$ cat config.mk
export PLATFORM = ihp-sg13g2
export DESIGN_NAME = bcd_countdown_timer_flat
export DESIGN_NICKNAME = d
export VERILOG_FILES = /design/src/rtl/bcd_countdown_timer_if.sv /design/src/rtl/bcd_countdown_timer.sv /design/src/flat_wrapper.sv
export SDC_FILE = /design/constraint.sdc
export NUM_CORES = 1
export LEC_CHECK = 0
export BUFFER_PORTS_ARGS = -buffer_cell sg13g2_buf_2
export CAP_MARGIN = 15
export CORE_MARGIN = 20
export CORE_UTILIZATION = 50
export DETAILED_ROUTE_END_ITERATION = 12
export HOLD_SLACK_MARGIN = 0.03
export PLACE_DENSITY = 0.75
export SLEW_MARGIN = 20
export SYNTH_ARGS = -nofsm -noshare
export SYNTH_HDL_FRONTEND = slang
export SYNTH_SLANG_ARGS = --single-unit
$ cat constraint.sdc
create_clock -name clock -period 1.5 [get_ports clock]
set_clock_uncertainty 0.1 [all_clocks]
set_input_delay 0.15 -clock clock [delete_from_list [all_inputs] [get_ports clock]]
set_output_delay 0.15 -clock clock [all_outputs]
set_load 0.01 [all_outputs]
$ cat src/rtl/bcd_countdown_timer_if.sv
// Keypad/display bundle for the BCD countdown timer: load/count controls in,
// BCD digits plus zero/done status out.
interface bcd_countdown_timer_if #(
  parameter int unsigned MIN_DIGITS = 1
);
  logic [3:0]              data;
  logic                    loadn;
  logic                    en;
  logic                    add30;
  logic [3:0]              sec_ones;
  logic [3:0]              sec_tens;
  logic [4*MIN_DIGITS-1:0] mins;
  logic                    zero;
  logic                    done;

  modport master (
    output data, loadn, en, add30,
    input  sec_ones, sec_tens, mins, zero, done
  );

  modport slave (
    input  data, loadn, en, add30,
    output sec_ones, sec_tens, mins, zero, done
  );
endinterface

$ cat src/rtl/bcd_countdown_timer.sv
// BCD minutes:seconds countdown with serial digit load, pause, saturating
// +30 s quick-add and a one-cycle expiry pulse.
module bcd_countdown_timer #(
  parameter int unsigned MIN_DIGITS    = 1,
  parameter int unsigned TICKS_PER_SEC = 1
) (
  input logic                  clock,
  input logic                  clearn,
  bcd_countdown_timer_if.slave bus
);
  localparam int unsigned MW = 4 * MIN_DIGITS;
  localparam int unsigned PW = (TICKS_PER_SEC > 1) ? $clog2(TICKS_PER_SEC) : 1;
  localparam logic [PW-1:0] PRESC_MAX = PW'(TICKS_PER_SEC - 1);

  logic [3:0]    sec_ones_q, sec_ones_d;
  logic [3:0]    sec_tens_q, sec_tens_d;
  logic [MW-1:0] mins_q, mins_d;
  logic [PW-1:0] presc_q, presc_d;
  logic          done_q, done_d;

  logic          zero_c;
  logic          tick_c;
  logic          carry;
  logic          borrow;
  logic [3:0]    digit;

  assign zero_c = (sec_ones_q == 4'd0) && (sec_tens_q == 4'd0) && (mins_q == '0);
  assign tick_c = bus.loadn && bus.en && !zero_c && (presc_q == PRESC_MAX);

  // Next-state: load shift, or add30 followed by tick decrement, then saturate.
  always_comb begin
    sec_ones_d = sec_ones_q;
    sec_tens_d = sec_tens_q;
    mins_d     = mins_q;
    presc_d    = presc_q;
    done_d     = 1'b0;
    carry      = 1'b0;
    borrow     = 1'b0;
    digit      = 4'd0;

    if (!bus.loadn) begin
      mins_d     = MW'({mins_q, sec_tens_q});
      sec_tens_d = (sec_ones_q > 4'd5) ? 4'd5 : sec_ones_q;
      sec_ones_d = (bus.data > 4'd9) ? 4'd9 : bus.data;
      presc_d    = '0;
    end else begin
      if (bus.add30) begin
        if (sec_tens_q > 4'd2) begin
          sec_tens_d = sec_tens_q - 4'd3;
          carry      = 1'b1;
        end else begin
          sec_tens_d = sec_tens_q + 4'd3;
        end
        for (int k = 0; k < int'(MIN_DIGITS); k++) begin
          digit = mins_d[4*k +: 4];
          if (carry) begin
            if (digit == 4'd9) begin
              mins_d[4*k +: 4] = 4'd0;
            end else begin
              mins_d[4*k +: 4] = digit + 4'd1;
              carry            = 1'b0;
            end
          end
        end
      end

      if (tick_c) begin
        if (sec_ones_d != 4'd0) begin
          sec_ones_d = sec_ones_d - 4'd1;
        end else begin
          sec_ones_d = 4'd9;
          if (sec_tens_d != 4'd0) begin
            sec_tens_d = sec_tens_d - 4'd1;
          end else begin
            sec_tens_d = 4'd5;
            borrow     = 1'b1;
          end
          for (int k = 0; k < int'(MIN_DIGITS); k++) begin
            digit = mins_d[4*k +: 4];
            if (borrow) begin
              if (digit == 4'd0) begin
                mins_d[4*k +: 4] = 4'd9;
              end else begin
                mins_d[4*k +: 4] = digit - 4'd1;
                borrow           = 1'b0;
              end
            end
          end
        end
      end

      // A carry out of the top minute digit means the sum passed the maximum.
      if (carry) begin
        sec_ones_d = 4'd9;
        sec_tens_d = 4'd5;
        mins_d     = {MIN_DIGITS{4'd9}};
      end

      done_d = tick_c && (sec_ones_d == 4'd0) && (sec_tens_d == 4'd0) && (mins_d == '0);

      if (zero_c) begin
        presc_d = '0;
      end else if (bus.en) begin
        presc_d = (presc_q == PRESC_MAX) ? '0 : presc_q + PW'(1);
      end
    end
  end

  always_ff @(posedge clock or negedge clearn) begin
    if (!clearn) begin
      sec_ones_q <= 4'd0;
      sec_tens_q <= 4'd0;
      mins_q     <= '0;
      presc_q    <= '0;
      done_q     <= 1'b0;
    end else begin
      sec_ones_q <= sec_ones_d;
      sec_tens_q <= sec_tens_d;
      mins_q     <= mins_d;
      presc_q    <= presc_d;
      done_q     <= done_d;
    end
  end

  assign bus.sec_ones = sec_ones_q;
  assign bus.sec_tens = sec_tens_q;
  assign bus.mins     = mins_q;
  assign bus.zero     = zero_c;
  assign bus.done     = done_q;
endmodule

$ cat src/flat_wrapper.sv
// flat-port wrapper written by rule: the top's interface ports become plain ports
module bcd_countdown_timer_flat 
#(
  parameter int unsigned MIN_DIGITS    = 1,
  parameter int unsigned TICKS_PER_SEC = 1
)
  (clock, clearn, bus_data, bus_loadn, bus_en, bus_add30, bus_sec_ones, bus_sec_tens, bus_mins, bus_zero, bus_done);
  bcd_countdown_timer_if #(.MIN_DIGITS(MIN_DIGITS)) bus_i ();
  input logic clock;
  input logic clearn;
  input wire logic [$bits(bus_i.data)-1:0] bus_data;
  input wire logic [$bits(bus_i.loadn)-1:0] bus_loadn;
  input wire logic [$bits(bus_i.en)-1:0] bus_en;
  input wire logic [$bits(bus_i.add30)-1:0] bus_add30;
  output wire logic [$bits(bus_i.sec_ones)-1:0] bus_sec_ones;
  output wire logic [$bits(bus_i.sec_tens)-1:0] bus_sec_tens;
  output wire logic [$bits(bus_i.mins)-1:0] bus_mins;
  output wire logic [$bits(bus_i.zero)-1:0] bus_zero;
  output wire logic [$bits(bus_i.done)-1:0] bus_done;
  assign bus_i.data = bus_data;
  assign bus_i.loadn = bus_loadn;
  assign bus_i.en = bus_en;
  assign bus_i.add30 = bus_add30;
  assign bus_sec_ones = bus_i.sec_ones;
  assign bus_sec_tens = bus_i.sec_tens;
  assign bus_mins = bus_i.mins;
  assign bus_zero = bus_i.zero;
  assign bus_done = bus_i.done;
  bcd_countdown_timer #(.MIN_DIGITS(MIN_DIGITS), .TICKS_PER_SEC(TICKS_PER_SEC)) u_core (.clock(clock), .clearn(clearn), .bus(bus_i));
endmodule
==> flow_summary_export.csv <==
group,metric,value,unit
synthesis,synth_cell_type_count,31,
run_status,outcome,"complete, no violations",
detailed_routing,drt_wl_total,4.96,mm
detailed_routing,drcViolationCount,0,
sta,relSlewSlack,89.9,%
clocking,h-tree-depth,1,
synthesis,synth_comb_area_leader,"simple AND/OR/NAND/NOR gates",
critical_path,crit_arrival,1.34,ns
floorplan,die_area,11500,sq um
place,pre_cts_slack,0.0957,ns
detailed_routing,metal2_length,2.50,mm
global_route,use_metal4,0.0438,%
power_and_ir_drop,power_leakage,116,nW
layout,drive_gt1_share,16.4,%
layout,antenna_cells,0,
synthesis,ys.flop_type,"dfrbpq_1",
global_route,grt_pass1_vias,1316,
critical_path,critPathCaptureType,"register",
clocking,cts_tree,"built",
synthesis,syn_nets,179,
sta,final-hold-violation-count,0,
clocking,cts_buffer_depth,2,
clocking,clkTransAtPathRegs,0.09,ns
layout,final_util,59.4,%
synthesis,synth-xor-area-share,3.23,%
global_route,use_metal2,16.6,%
synthesis,ys_seq_area_share,28.3,%
sta,worst_slew_pin_slew,0.254,ns
clocking,cts_root_buf,"buf_2",
sta,fanout_violations,0,
layout,fill_cells,258,
critical_path,cp.required,1.45,ns
place,gp_congestion,0.508,
floorplan,rows,17,
synthesis,ys_ff_latch,13,
floorplan,tap-cell-count,0,
detailed_routing,dr.pass1.iters,4,
global_route,grt_busiest_layer,"Metal2",
critical_path,startpoint_type,"register",
critical_path,startpoint,"u_core.bus.mins[0]",
layout,nNetsFinal,224,
global_route,grt_max_degree,9,
detailed_routing,wl_metal3,2.18,mm
floorplan,start_util,52.4,%
detailed_routing,num_vias,1388,
synthesis,synth-simple-area-share,36.7,%
floorplan,die_h,107,um
layout,area_growth,13.2,%
sta,finalWorstSetupSlack,0.110,ns
sta,setup_viol,0,
detailed_routing,first_iter_violations,181,
synthesis,synth.cell_area,2250,sq um
sta,slew_violations,0,
min_path,hold_start,"bus_data[2]",
place,place_hpwl,4.02,mm
min_path,hold_class,"in -> reg",
flow_run,maxCapViolations,0,
synthesis,netlist_instances,170,
synthesis,synth_compound_area_share,20.9,%
global_route,antenna_found_initial,0,
clocking,clock_sink_count,13,
sta,finalCritPeriodShare,92.6,%
global_route,grt_use_total,6.30,%
clocking,cts-buffers-inserted,3,
detailed_routing,wl_metal4,270,um
detailed_routing,ant_nets,0,
synthesis,synth_area_per_cell,13.2,sq um
place,portBuffers,22,
global_route,gr-usage-metal3,9.50,%
synthesis,muxShareOfSynthArea,1.61,%
floorplan,boundaryPins,23,
clocking,clk_latency,0.18,ns
power_and_ir_drop,ir_worst_vdd,0.00252,V
sta,fmax,720,MHz
detailed_routing,routed_via_density,6.49,
floorplan,core_area,4290,sq um
global_route,grt-ovfl-total,0,
layout,layout_commonest_cell,"buf_1",
power_and_ir_drop,power-per-cell-area,437,nW/um^2
detailed_routing,post_drt_wl_per_cell,23.2,um
layout,final_cell_mix,"buf_1, buf_2, nand2_1",
floorplan,die_w,107,um
critical_path,worstPathMaxFanout,8,
sta,fin_setup_tns,0,ns
sta,min_period,1.39,ns
critical_path,worst-setup-path-type,"reg -> reg",
synthesis,yosysWarningCount,1,
global_route,grt_pass1_wl,8.06,mm
critical_path,regToRegStartpoint,"u_core.bus.mins[0]",
## cell type report
type	count	area [sq um]	area share, %
Inverter	7	38.1	1.50
Multi-Input combinational cell	138	1410	55.5
Clock inverter	1	5.44	0.214
Timing Repair Buffer	52	421	16.5
Sequential cell	13	642	25.2
Clock buffer	3	27.2	1.07
## path summary, 6_finish.rpt
kind | end | slack, ns | cells after the start
max | u_core.bus.sec_tens[0] | 0.11 | 5
min | u_core.bus.sec_ones[2] | 0.07 | 3
max reg2reg | u_core.bus.sec_tens[0] | 0.11 | 5
min reg2reg | u_core.bus.mins[1] | 0.31 | 2
max in group asynchronous | u_core.bus.sec_ones[2] | 0.89 | 2
min in group asynchronous | u_core.bus.mins[2] | 0.11 | 1
## stage by stage
| step | power [mW] | hold slack [ns] | instances | cell area, sq um |
|---|---|---|---|---|
| floorplan | 0.864 | 0.147 | 170 | 2250 |
| global placement | 0.980 | 0.250 | 208 | 2480 |
| detailed placement | 0.990 | 0.256 | 208 | 2480 |
| CTS | 1.10 | 0.0653 | 212 | 2520 |
| global route | 1.18 | 0.0630 | 214 | 2550 |
| finish | 1.11 | 0.0695 | 214 | 2550 |
## worst max-delay path, cell delays in order (launching register included)
cell      delay, ns
dfrbpq_1       0.23
buf_1          0.15
buf_1          0.17
nand4_1        0.25
and2_1         0.23
a22oi_1        0.13
## cell families (layout without fill, tap and decap cells)
| kind of cell | Yosys count | in the layout |
|---|---|---|
| multiplexers | 2 | 2 |
| XOR/XNOR | 5 | 5 |
| flip-flops | 13 | 13 |
| AND/OR/NAND/NOR | 88 | 88 |
| buffers and inverters | 19 | 63 |
| AO/OA/AOI/OAI | 43 | 43 |
## where the power goes
group / switching, mW / total [mW] / internal (mW)
Clock: 0.0776 / 0.120 / 0.0425
Combinational: 0.251 / 0.436 / 0.185
Sequential: 0.0308 / 0.555 / 0.524
Total: 0.359 / 1.11 / 0.752
## timing repair
| item | in CTS | in global routing |
|---|---|---|
| setup endpoints to repair | 0 | 5 |
| gates resized for setup | 0 | 5 |
| setup buffers | 0 | 2 |
| hold buffers | 0 | 0 |
## flip-flops by register name (all words and copies together) (netlist names)
signal	flops
u_core.bus.mins	4
u_core.bus.sec_ones	4
u_core.bus.sec_tens	4
u_core.bus.done	1
## synth_stat cells, types with 4 or more instances
cell,count,area share [%]
dfrbpq_1,13,28
nand2_1,13,4.2
a21oi_1,12,4.8
nor3_1,11,4.4
nor2_1,10,3.2
and2_1,9,3.6
o21ai_1,9,3.6
a21o_1,8,4.5
nand2b_1,8,3.2
nand4_1,8,3.9
a221oi_1,7,4.5
a22oi_1,7,3.4
inv_1,7,1.7
nand3_1,7,2.8
buf_1,5,1.6
nor2b_1,5,2.0
buf_8,4,4.2
## layer usage
| metal | vias up | part of all wire, % |
|---|---|---|
| Metal5 | - | 0 |
| Metal4 | 0 | 5.4 |
| Metal3 | 50 | 44 |
| Metal2 | 624 | 51 |
| Metal1 | 714 | - |
(Power assumes the default switching activity.)
